$ cat src/rtl/rename_unit.sv
// rename_unit: single-issue register rename stage feeding the ROB.
//
// Sources and destinations are mapped through a speculative RAT. New
// destinations come from a circular free list. Commits return the old
// mapping to the free list and update a committed RAT and a committed
// free-list head. A flush restores both from that committed state.
//
// Ports:
//   clk, rst          clock (rising edge), asynchronous active-low reset
//   in_*              decoded instruction (valid/ready handshake)
//   out_*             renamed instruction and ROB push payload (valid/ready)
//   commit_*          ROB pop: committed dest mapping and register to free
//   flush             squash all uncommitted work
//   free_count        number of physical registers currently on the free list
module rename_unit #(
  parameter int ARCH_REGS = 32,
  parameter int PHYS_REGS = 64,
  parameter int AW        = 5,
  parameter int PW        = 6
) (
  input  logic          clk,
  input  logic          rst,
  input  logic          in_valid,
  output logic          in_ready,
  input  logic [AW-1:0] in_rs1,
  input  logic [AW-1:0] in_rs2,
  input  logic [AW-1:0] in_rd,
  input  logic          in_rd_we,
  output logic          out_valid,
  input  logic          out_ready,
  output logic [PW-1:0] out_ps1,
  output logic [PW-1:0] out_ps2,
  output logic [PW-1:0] out_pd,
  output logic [PW-1:0] out_old_pd,
  output logic          out_rd_we,
  input  logic          commit_valid,
  input  logic          commit_rd_we,
  input  logic [AW-1:0] commit_rd,
  input  logic [PW-1:0] commit_pd,
  input  logic [PW-1:0] commit_old_pd,
  input  logic          flush,
  output logic [PW:0]   free_count
);

  localparam int FL_DEPTH = PHYS_REGS - ARCH_REGS;
  localparam int FLW      = $clog2(FL_DEPTH);
  // Free-list pointers carry one extra wrap bit so full and empty differ.
  localparam int PTRW     = FLW + 1;

  // Speculative and committed rename tables, free-list storage.
  logic [PW-1:0]   rat_q  [ARCH_REGS];
  logic [PW-1:0]   rat_d  [ARCH_REGS];
  logic [PW-1:0]   crat_q [ARCH_REGS];
  logic [PW-1:0]   crat_d [ARCH_REGS];
  logic [PW-1:0]   fl_q   [FL_DEPTH];
  logic [PW-1:0]   fl_d   [FL_DEPTH];

  logic [PTRW-1:0] head_q, head_d;
  logic [PTRW-1:0] chead_q, chead_d;
  logic [PTRW-1:0] tail_q, tail_d;

  // Output (ROB push) register.
  logic            out_valid_q, out_valid_d;
  logic [PW-1:0]   out_ps1_q, out_ps1_d;
  logic [PW-1:0]   out_ps2_q, out_ps2_d;
  logic [PW-1:0]   out_pd_q, out_pd_d;
  logic [PW-1:0]   out_old_pd_q, out_old_pd_d;
  logic            out_rd_we_q, out_rd_we_d;

  logic [PTRW-1:0] count;
  logic [FLW-1:0]  head_idx;
  logic [FLW-1:0]  tail_idx;
  logic            accept;
  logic            alloc;
  logic            commit_fire;

  assign out_valid  = out_valid_q;
  assign out_ps1    = out_ps1_q;
  assign out_ps2    = out_ps2_q;
  assign out_pd     = out_pd_q;
  assign out_old_pd = out_old_pd_q;
  assign out_rd_we  = out_rd_we_q;

  // Handshake and bookkeeping, all derived from registered state plus
  // control inputs (never from in_* payload).
  always_comb begin
    count       = tail_q - head_q;
    free_count  = (PW+1)'(count);
    head_idx    = head_q[FLW-1:0];
    tail_idx    = tail_q[FLW-1:0];
    in_ready    = rst & ~flush & (~out_valid_q | out_ready) & (count != '0);
    accept      = in_valid & in_ready;
    alloc       = accept & in_rd_we & (in_rd != '0);
    commit_fire = commit_valid & commit_rd_we & (commit_rd != '0);
  end

  // Next-state logic. Commit is evaluated first so a same-cycle flush
  // restores from committed state that already includes this commit.
  // The freed entry lands in fl_d and is only readable next cycle.
  always_comb begin
    crat_d       = crat_q;
    chead_d      = chead_q;
    fl_d         = fl_q;
    tail_d       = tail_q;
    rat_d        = rat_q;
    head_d       = head_q;
    out_valid_d  = out_valid_q;
    out_ps1_d    = out_ps1_q;
    out_ps2_d    = out_ps2_q;
    out_pd_d     = out_pd_q;
    out_old_pd_d = out_old_pd_q;
    out_rd_we_d  = out_rd_we_q;

    if (commit_fire) begin
      fl_d[tail_idx]    = commit_old_pd;
      tail_d            = tail_q + PTRW'(1);
      crat_d[commit_rd] = commit_pd;
      chead_d           = chead_q + PTRW'(1);
    end

    if (flush) begin
      // Registers allocated between chead and head return to the free
      // list simply by rewinding head; their entries are still intact.
      rat_d       = crat_d;
      head_d      = chead_d;
      out_valid_d = 1'b0;
    end else if (accept) begin
      out_valid_d = 1'b1;
      out_ps1_d   = rat_q[in_rs1];
      out_ps2_d   = rat_q[in_rs2];
      if (alloc) begin
        out_pd_d     = fl_q[head_idx];
        out_old_pd_d = rat_q[in_rd];
        out_rd_we_d  = 1'b1;
        rat_d[in_rd] = fl_q[head_idx];
        head_d       = head_q + PTRW'(1);
      end else begin
        out_pd_d     = '0;
        out_old_pd_d = '0;
        out_rd_we_d  = 1'b0;
      end
    end else if (out_ready) begin
      out_valid_d = 1'b0;
    end
  end

  always_ff @(posedge clk or negedge rst) begin
    if (!rst) begin
      for (int unsigned i = 0; i < ARCH_REGS; i++) begin
        rat_q[i]  <= PW'(i);
        crat_q[i] <= PW'(i);
      end
      for (int unsigned i = 0; i < FL_DEPTH; i++) begin
        fl_q[i] <= PW'(ARCH_REGS + i);
      end
      head_q       <= '0;
      chead_q      <= '0;
      tail_q       <= PTRW'(FL_DEPTH);
      out_valid_q  <= 1'b0;
      out_ps1_q    <= '0;
      out_ps2_q    <= '0;
      out_pd_q     <= '0;
      out_old_pd_q <= '0;
      out_rd_we_q  <= 1'b0;
    end else begin
      rat_q        <= rat_d;
      crat_q       <= crat_d;
      fl_q         <= fl_d;
      head_q       <= head_d;
      chead_q      <= chead_d;
      tail_q       <= tail_d;
      out_valid_q  <= out_valid_d;
      out_ps1_q    <= out_ps1_d;
      out_ps2_q    <= out_ps2_d;
      out_pd_q     <= out_pd_d;
      out_old_pd_q <= out_old_pd_d;
      out_rd_we_q  <= out_rd_we_d;
    end
  end

  // Freeing into a full list (without a same-cycle allocation) would
  // overwrite a live entry: upstream protocol error.
  a_no_overfill : assert property (@(posedge clk) disable iff (!rst)
    !(commit_fire && !alloc && (count == PTRW'(FL_DEPTH))));

  a_count_bound : assert property (@(posedge clk) disable iff (!rst)
    count <= PTRW'(FL_DEPTH));

endmodule

$ cat config.mk
export PLATFORM = ihp-sg13g2
export DESIGN_NAME = rename_unit
export DESIGN_NICKNAME = d
export VERILOG_FILES = /design/src/rtl/rename_unit.sv
export SDC_FILE = /design/constraint.sdc
export NUM_CORES = 1
export LEC_CHECK = 0
export BUFFER_PORTS_ARGS = -buffer_cell sg13g2_buf_4
export CAP_MARGIN = 30
export CORE_AREA = 18 18 372 375
export DETAILED_ROUTE_END_ITERATION = 6
export DIE_AREA = 0 0 390 393
export GPL_TIMING_DRIVEN = 0
export PLACE_DENSITY = 0.72
export SYNTH_ARGS = -nofsm -noshare
export SYNTH_HDL_FRONTEND = slang
export SYNTH_SLANG_ARGS = --single-unit
$ cat constraint.sdc
create_clock -name clk -period 3.2 [get_ports clk]
set_input_delay 0.48 -clock clk [delete_from_list [all_inputs] [get_ports clk]]
set_output_delay 0.48 -clock clk [all_outputs]
set_load 0.03 [all_outputs]
==> Implementation_results.wiki, run 1 <==
{| class="wikitable"
! Metric !! Value
|-
| Max frequency || about 0.33 GHz
|-
| Detailed-route via count || between 20k and 30k
|-
| Xor and xnor fraction of the mapped netlist area || 0.00608
|-
| Max rail drop VDD || 14.9 mV
|-
| Simple logic cell fraction of the synthesized area || 0.0992
|-
| Average size of a mapped cell || ~20 um2
|-
| Setup Crit Path Kind || reg2reg
|-
| Smallest hold slack || roughly 280 ps
|-
| Number of antenna repair diodes || 0
|-
| Net count, final || around 3.6k
|-
| Slack of the worst reg-to-reg path || roughly 140 ps
|-
| Multiplexer area fraction after synthesis || 0.245
|-
| Number of global-route vias before repair || 28.1k
|-
| Gp weighted congestion || 0.634
|-
| Initial Utilization || 0.494
|-
| Final HPWL from detailed placement || approximately 150000 um
|-
| Clock share of power || 0.238
|-
| Final ANT Viol Nets || 0
|-
| Endpoints failing hold || 0
|-
| Via density per instance || between 8 and 9
|-
| Required time reported for the critical path endpoint || about 3400 ps
|-
| Flops & latches, synth || approximately 610
|-
| Count of routing violations after the opening detailed-route iteration || between 3k and 4k
|-
| Number of unique standard cell types used by synthesis || 35
|-
| Number of buffers on the longest clock path || 3
|-
| Number of tap cells inserted || 0
|-
| Top_reg_cell synth || sg13g2_dfrbpq_1
|-
| Startpoint of the worst-slack reg-to-reg timing path || head_q[2]$_DFFE_PN0P_
|-
| Leakage power figure || about 4000 nW
|-
| TritonCTS clock tree || built
|-
| Critical R2R Capture || rat_q[109]$_DFFE_PN0P_
|-
| Largest cells by area after synthesis || sg13g2_dfrbpq_1 48%, sg13g2_mux4_1 13%, sg13g2_mux2_1 11%, sg13g2_nand2_1 5.6%, sg13g2_o21ai_1 4.0%
|-
| Height of the chip || ~390 um
|-
| Level count of the clock H-tree || 4
|-
| Total Wirelength || 185000 um
|-
| Failing checks || fanout limit
|-
| Internal Power || 20.3 mW
|-
| DIE AREA || around 0.15 mm2
|-
| Clock-pin slew on the worst setup and hold paths || roughly 30 ps
|-
| Later-pin clock latency in the skew report || roughly 340 ps
|-
| Max-Cap Viols || 0
|-
| 1st-pass router iterations || 6
|-
| Finish-stage setup viols || 0
|-
| Kind of end point of the critical path || flop
|-
| CTS sink cnt || between 600 and 700
|-
| Core ar. || roughly 0.13 mm2
|-
| Share of power burned in registers || 0.471
|-
| Count of boundary I/O pins || 74
|-
| Root Buffer Master || sg13g2_buf_16
|-
| Dominant combinational cell family by area after synthesis || multiplexers
|-
| Area of the mapped netlist || 0.0621 mm2
|-
| Pins over their fanout limit || 1
|-
| Setup repair after global routing missed its margin || no
|-
| Total GRT Usage || 0.154
|-
| Ys Warns || 1
|-
| Worst relative slew slack || 0.775
|-
| Post-synthesis compound-gate area fraction || 0.0943
|-
| Top cell type's share of synthesized area || 0.484
|-
| # hold bufs at CTS || 0
|-
| Setup crit start kind || flop
|-
| Number of antenna violations at the first check in global routing || 0
|-
| Filler cell count || 6419
|-
| Switching power || between 8 and 9 mW
|-
| Buffers on Ports || a little over 40
|-
| Max Slew Vio Count || 0
|-
| Net switching fraction of the power || 0.290
|-
| Worst hold-check path type || reg2reg
|-
| Overflow after GRT || 0
|-
| Hold path cells || 2
|-
| Share of layout cells above drive strength 1 || 0.0891
|-
| Worst Path Max Fanout || 8
|-
| Synthesized instance count || between 3k and 4k
|-
| WL per Instance || 51.7 um
|-
| Last element of the critical path || rat_q[109]$_DFFE_PN0P_
|-
| Final Core Density || 0.553
|-
| Share of the yosys chip area belonging to registers || 0.484
|-
| First-pass GRT wire length || 256000 um
|-
| Power density normalized to cell area || 410 mW/mm2
|-
| Register-to-Register Path Depth || 15
|-
| Minimum clock period after layout || ~3000 ps
|-
| Rows || 94
|-
| Total negative setup slack || 0 ps
|-
| Slew of the pin with the lowest slew margin || approximately 560 ps
|-
| Inserted Clock Buffers || 94
|-
| Power share of the combinational group || 0.291
|-
| Status || finished, violations left
|-
| Worst EP arrival || around 3300 ps
|-
| Number of nets in the synthesized netlist || roughly 3.2k
|-
| Largest net degree at the start of global routing || 17
|-
| Most common cell after layout, fill and taps aside || sg13g2_dfrbpq_1
|-
| Synthesis-to-layout area growth || 12.0%
|-
| Number of remaining DRC errors || 0
|-
| Cell type contributing the most total cell area after synthesis || sg13g2_dfrbpq_1
|-
| Tcrit/Tclk final || 0.955
|-
| Tot Pwr || roughly 29 mW
|-
| Critical path launch point || head_q[2]$_DFFE_PN0P_
|-
| Worst clock skew on the final layout || ~18 ps
|-
| Commonest cells after routing, fill and taps aside || 614 x sg13g2_dfrbpq_1, 544 x sg13g2_buf_1, 476 x sg13g2_nand2_1
|-
| Horizontal extent of the die || around 400 um
|}
==> through the flow <==
step           cells  instance area [um2]  worst slack (ps)
3_5_place_dp    3479                65100              -820
6_report        3579                69600               143
5_1_grt         3579                69600              16.6
4_1_cts         3577                69500              7.14
2_1_floorplan   3111                62100              1210
3_3_place_gp    3152                62700             -1900
==> cell type report <==
cell class	count	area (um2)	share of cell area
Timing Repair Buffer	371	3050	0.0438
Inverter	147	802	0.0115
Multi-Input combinational cell	1988	27600	0.397
Buffer	360	3630	0.0522
Clock buffer	97	4400	0.0632
Sequential cell	614	30100	0.432
Clock inverter	1	7.26	0.000104
Tie cell	1	7.26	0.000104
==> synthesized netlist by cell type (4+ instances only) <==
cell type        instances
sg13g2_a22oi_1         123
sg13g2_and2_1           25
sg13g2_inv_1           146
sg13g2_nor3_1           48
sg13g2_mux4_1          214
sg13g2_nor2_1          171
sg13g2_a21oi_2          29
sg13g2_nand2_1         476
sg13g2_or2_1             4
sg13g2_buf_4            16
sg13g2_nor2b_1          30
sg13g2_nand3_1          25
sg13g2_nand2b_1          9
sg13g2_buf_16            4
sg13g2_a21oi_1          47
sg13g2_mux2_1          388
sg13g2_dfrbpq_1        614
sg13g2_buf_1           232
sg13g2_and3_1            5
sg13g2_nand4_1           5
sg13g2_buf_8            38
sg13g2_a221oi_1         80
sg13g2_xor2_1            9
sg13g2_buf_2            71
sg13g2_o21ai_1         276
sg13g2_xnor2_1          17
==> per-layer routing <==
layer / track usage / wire length, um / vias up
Metal2: 0.339 / 76300 / 13800
Metal1: - / - / 12700
Metal5: 0.00174 / 1600 / -
Metal3: 0.237 / 79300 / 2142
Metal4: 0.0529 / 27900 / 182
==> power by group through the flow <==
stage / clock network [mW] / registers [mW] / logic [mW]
floorplan: 0 / 13.3 / 4.41
global placement: 0 / 13.6 / 7.16
detailed placement: 0 / 13.5 / 7.91
CTS: 6.74 / 13.4 / 7.97
global route: 7.02 / 13.5 / 8.57
finish: 6.80 / 13.4 / 8.30
==> flip-flops by register name (all words and copies together) (netlist names) <==
signal      cells
rat_q         192
chead_q         6
head_q          6
tail_q          6
out_valid       1
out_rd_we       1
out_ps2         6
out_ps1         6
crat_q        186
out_old_pd      6
out_pd          6
fl_q          192
==> how the worst min path moves through the flow <==
stage                          startpoint                    end  slack [ps]
finish              fl_q[168]$_DFFE_PN1P_  fl_q[168]$_DFFE_PN1P_         280
global route        fl_q[169]$_DFFE_PN1P_  fl_q[169]$_DFFE_PN1P_         290
CTS                 fl_q[111]$_DFFE_PN1P_  fl_q[111]$_DFFE_PN1P_         280
detailed placement  fl_q[111]$_DFFE_PN1P_  fl_q[111]$_DFFE_PN1P_         280
global placement     fl_q[27]$_DFFE_PN1P_   fl_q[27]$_DFFE_PN1P_         270
floorplan           fl_q[110]$_DFFE_PN1P_  fl_q[110]$_DFFE_PN1P_         260
==> logic make-up after synthesis <==
| group | after synthesis |
|---|---|
| AO/OA/AOI/OAI | 556 |
| XOR/XNOR | 26 |
| buffers and inverters | 508 |
| flip-flops | 614 |
| multiplexers | 602 |
| other | 1 |
| AND/OR/NAND/NOR | 804 |
==> critical path, cell delays in order (launching register included) <==
cell and delay [ps]:
sg13g2_dfrbpq_1 170, sg13g2_buf_1 120, sg13g2_buf_4 160, sg13g2_buf_2 190, sg13g2_buf_4 170, sg13g2_buf_2 200
sg13g2_buf_8 130, sg13g2_buf_1 260, sg13g2_o21ai_1 190, sg13g2_a21oi_1 110, sg13g2_buf_1 250, sg13g2_buf_1 240
sg13g2_buf_1 370, sg13g2_a22oi_1 140, sg13g2_nand2_1 110, sg13g2_mux2_1 110
==> timing repair <==
action,in CTS,in global routing
resized for setup,10,7
setup buffers,0,3
setup endpoints to repair,149,61
gates cloned,0,0
pin swaps,3,4
No activity file was read; power rests on OpenSTA's default activity.
==> run 2: changes to the inputs <==
--- a/config.mk
+++ b/config.mk
@@ -7,11 +7,13 @@
 export LEC_CHECK = 0
 export BUFFER_PORTS_ARGS = -buffer_cell sg13g2_buf_4
 export CAP_MARGIN = 30
+export CELL_PAD_IN_SITES_DETAIL_PLACEMENT = 0
+export CELL_PAD_IN_SITES_GLOBAL_PLACEMENT = 1
 export CORE_AREA = 18 18 372 375
 export DETAILED_ROUTE_END_ITERATION = 6
 export DIE_AREA = 0 0 390 393
 export GPL_TIMING_DRIVEN = 0
-export PLACE_DENSITY = 0.72
+export PLACE_DENSITY = 0.82
 export SYNTH_ARGS = -nofsm -noshare
 export SYNTH_HDL_FRONTEND = slang
 export SYNTH_SLANG_ARGS = --single-unit
==> run 2 against run 1 <==
  * The run still ends with fanout limit unresolved
  * Via count up 1.7%
  * Non-clock buffer count is the same
  * First-iteration DRC count is 0.43% lower
  * Routed wire length increased by 5.2%
  * Core utilization about the same
  * Clock-buffer cell count unchanged
  * Highest routed layer unchanged
==> Implementation_results.wiki, run 2 (synthesis results as in run 1) <==
{| class="wikitable"
! Metric !! Value
|-
| Number of global-route vias before repair || 28.3k (+0.74%)
|-
| Rows || 94 (unchanged)
|-
| Synthesis-to-layout area growth || 12.0% (about the same)
|-
| Level count of the clock H-tree || 4 (unchanged)
|-
| Number of tap cells inserted || 0 (unchanged)
|-
| Power share of the combinational group || 0.300 (+0.009)
|-
| Internal Power || 20.2 mW (about the same)
|-
| Count of boundary I/O pins || 74 (unchanged)
|-
| Overflow after GRT || 0 (unchanged)
|-
| Buffers on Ports || 41 (unchanged)
|-
| Worst relative slew slack || 0.692 (-0.0830)
|-
| Inserted Clock Buffers || 94 (unchanged)
|-
| Smallest hold slack || 278 ps (-3.80 ps)
|-
| Detailed-routed wire length on Metal4 || 22300 um (-20%)
|-
| Max-Cap Viols || 0 (unchanged)
|-
| Setup repair after global routing missed its margin || no
|-
| Max frequency || 0.322 GHz (-1.6%)
|-
| TritonCTS clock tree || built
|-
| Number of remaining DRC errors || 0 (unchanged)
|-
| Worst clock skew on the final layout || 18.2 ps (+0.473 ps)
|-
| DIE AREA || 0.153 mm2 (unchanged)
|-
| Power density normalized to cell area || 416 mW/mm2 (+1.5%)
|-
| Number of antenna repair diodes || 0 (unchanged)
|-
| Pins over their fanout limit || 1 (unchanged)
|-
| Most common cell after layout, fill and taps aside || sg13g2_dfrbpq_1
|-
| Net count, final || 3617 (unchanged)
|-
| Height of the chip || 393 um (unchanged)
|-
| Slew of the pin with the lowest slew margin || 773 ps (+208 ps)
|-
| Tot Pwr || 29.0 mW (+1.4%)
|-
| First-pass GRT wire length || 266000 um (+4.1%)
|-
| Registers with the highest flip-flop counts || fl_q (192), rat_q (192), crat_q (186)
|-
| Final Core Density || 0.553 (about the same)
|-
| Net switching fraction of the power || 0.301 (+0.0103)
|-
| Clock share of power || 0.235 (-0.003)
|-
| Gp weighted congestion || 0.667 (+5.2%)
|-
| Status || finished, violations left
|-
| Tcrit/Tclk final || 0.971 (+0.0157)
|-
| Clock-pin slew on the worst setup and hold paths || 20 ps (about the same)
|-
| Worst hold-check path type || reg2reg
|-
| Finish-stage setup viols || 0 (unchanged)
|-
| Total Wirelength || 195000 um (+5.2%)
|-
| Max Slew Vio Count || 0 (unchanged)
|-
| Total GRT Usage || 0.161 (+0.00738)
|-
| Kind of end point of the critical path || flop
|-
| Horizontal extent of the die || 390 um (unchanged)
|-
| Initial Utilization || 0.494 (unchanged)
|-
| Core ar. || 0.126 mm2 (unchanged)
|-
| Required time reported for the critical path endpoint || 3410 ps (-20 ps)
|-
| Switching power || 8.70 mW (+5.1%)
|-
| Failing checks || fanout limit
|-
| Leakage power figure || 4010 nW (-0.14%)
|-
| CTS sink cnt || 614 (unchanged)
|-
| Commonest cells after routing, fill and taps aside || 614 x sg13g2_dfrbpq_1, 545 x sg13g2_buf_1, 476 x sg13g2_nand2_1
|-
| 1st-pass router iterations || 5 (-1)
|-
| Number of buffers on the longest clock path || 3 (unchanged)
|-
| Later-pin clock latency in the skew report || 350 ps (about the same)
|-
| Share of layout cells above drive strength 1 || 0.0889 (-0.000279)
|-
| WL per Instance || 54.4 um (+5.2%)
|-
| Final ANT Viol Nets || 0 (unchanged)
|-
| Routed length on Metal2 || 78700 um (+3.1%)
|-
| Number of antenna violations at the first check in global routing || 0 (unchanged)
|-
| Count of routing violations after the opening detailed-route iteration || 3041 (-0.43%)
|-
| Setup Crit Path Kind || in2reg
|-
| Via density per instance || 8.20 (+1.7%)
|-
| Detailed-route via count || 29.3k (+1.7%)
|-
| Root Buffer Master || sg13g2_buf_16
|-
| Share of power burned in registers || 0.465 (-0.006)
|-
| Max rail drop VDD || 10.5 mV (-29%)
|-
| Setup crit start kind || input pin
|-
| Routed wire length on Metal3 || 88200 um (+11%)
|-
| Final HPWL from detailed placement || 155000 um (+5.4%)
|-
| Largest net degree at the start of global routing || 17 (unchanged)
|-
| Minimum clock period after layout || 3110 ps (+50.1 ps)
|-
| Worst EP arrival || 3320 ps (+30 ps)
|-
| Worst Path Max Fanout || 8 (unchanged)
|-
| # hold bufs at CTS || 0 (unchanged)
|-
| Endpoints failing hold || 0 (unchanged)
|}
## run 2: metal layers
metal / GRT usage / part of all wire / vias to the layer above
Metal1: - / - / 12700
Metal2: 0.337 / 0.40 / 14300
Metal3: 0.264 / 0.45 / 2063
Metal4: 0.0392 / 0.11 / 257
Metal5: 0.0137 / 0.029 / -
## run 2: worst paths after layout
check	slack, ps	to	from	depth (start not counted)
max reg2reg	100	rat_q[140]$_DFFE_PN0P_	head_q[2]$_DFFE_PN0P_	13
max	90	rat_q[2]$_DFFE_PN1P_	rst	15
min	280	fl_q[121]$_DFFE_PN1P_	fl_q[121]$_DFFE_PN1P_	2
min in group asynchronous	770	rat_q[9]$_DFFE_PN1P_	rst	3
min reg2reg	280	fl_q[121]$_DFFE_PN1P_	fl_q[121]$_DFFE_PN1P_	2
max in group asynchronous	1080	crat_q[93]$_DFF_PN0_	rst	8
## run 2: area by class of cell
| type | count | area [um2] |
|---|---|---|
| Clock inverter | 1 | 7.26 |
| Fill cell | 6452 | 56100 |
| Inverter | 147 | 802 |
| Multi-Input combinational cell | 1988 | 27600 |
| Timing Repair Buffer | 370 | 3020 |
| Buffer | 361 | 3640 |
| Sequential cell | 614 | 30100 |
| Clock buffer | 97 | 4400 |
| Tie cell | 1 | 7.26 |
## run 2: power by group through the flow
stage | logic [mW] | clock network [mW] | registers (mW)
after floorplan | 4.41 | 0 | 13.3
after global placement | 7.54 | 0 | 13.6
after detailed placement | 8.31 | 0 | 13.5
after CTS | 8.36 | 6.74 | 13.4
after global routing | 8.90 | 7.01 | 13.6
final | 8.68 | 6.79 | 13.5
## run 2: what timing repair did
action,in CTS,in global routing
setup endpoints to repair,145,55
endpoints found under the hold margin,0,0
setup buffers,0,0
gates resized for setup,7,11
## run 2: worst max-delay path, cell delays in order
cell	delay (ps)
sg13g2_buf_4	70
sg13g2_buf_1	200
sg13g2_buf_1	310
sg13g2_buf_1	290
sg13g2_buf_1	220
sg13g2_buf_1	230
sg13g2_inv_1	60
sg13g2_nor3_1	200
sg13g2_buf_1	190
sg13g2_buf_1	190
sg13g2_nand2_1	150
sg13g2_nor3_1	130
sg13g2_a21oi_1	270
sg13g2_buf_4	170
sg13g2_mux2_1	140
## run 2: per-stage QoR
stage          TNS [ps]  instances  setup WS (ps)  cell area, um2
2_1_floorplan         0       3111           1210           62100
6_report              0       3579           93.3           69600
4_1_cts               0       3579           18.7           69500
5_1_grt               0       3579           18.3           69600
3_5_place_dp     -37350       3481           -665           65100
3_3_place_gp   -1143520       3152          -2100           62700
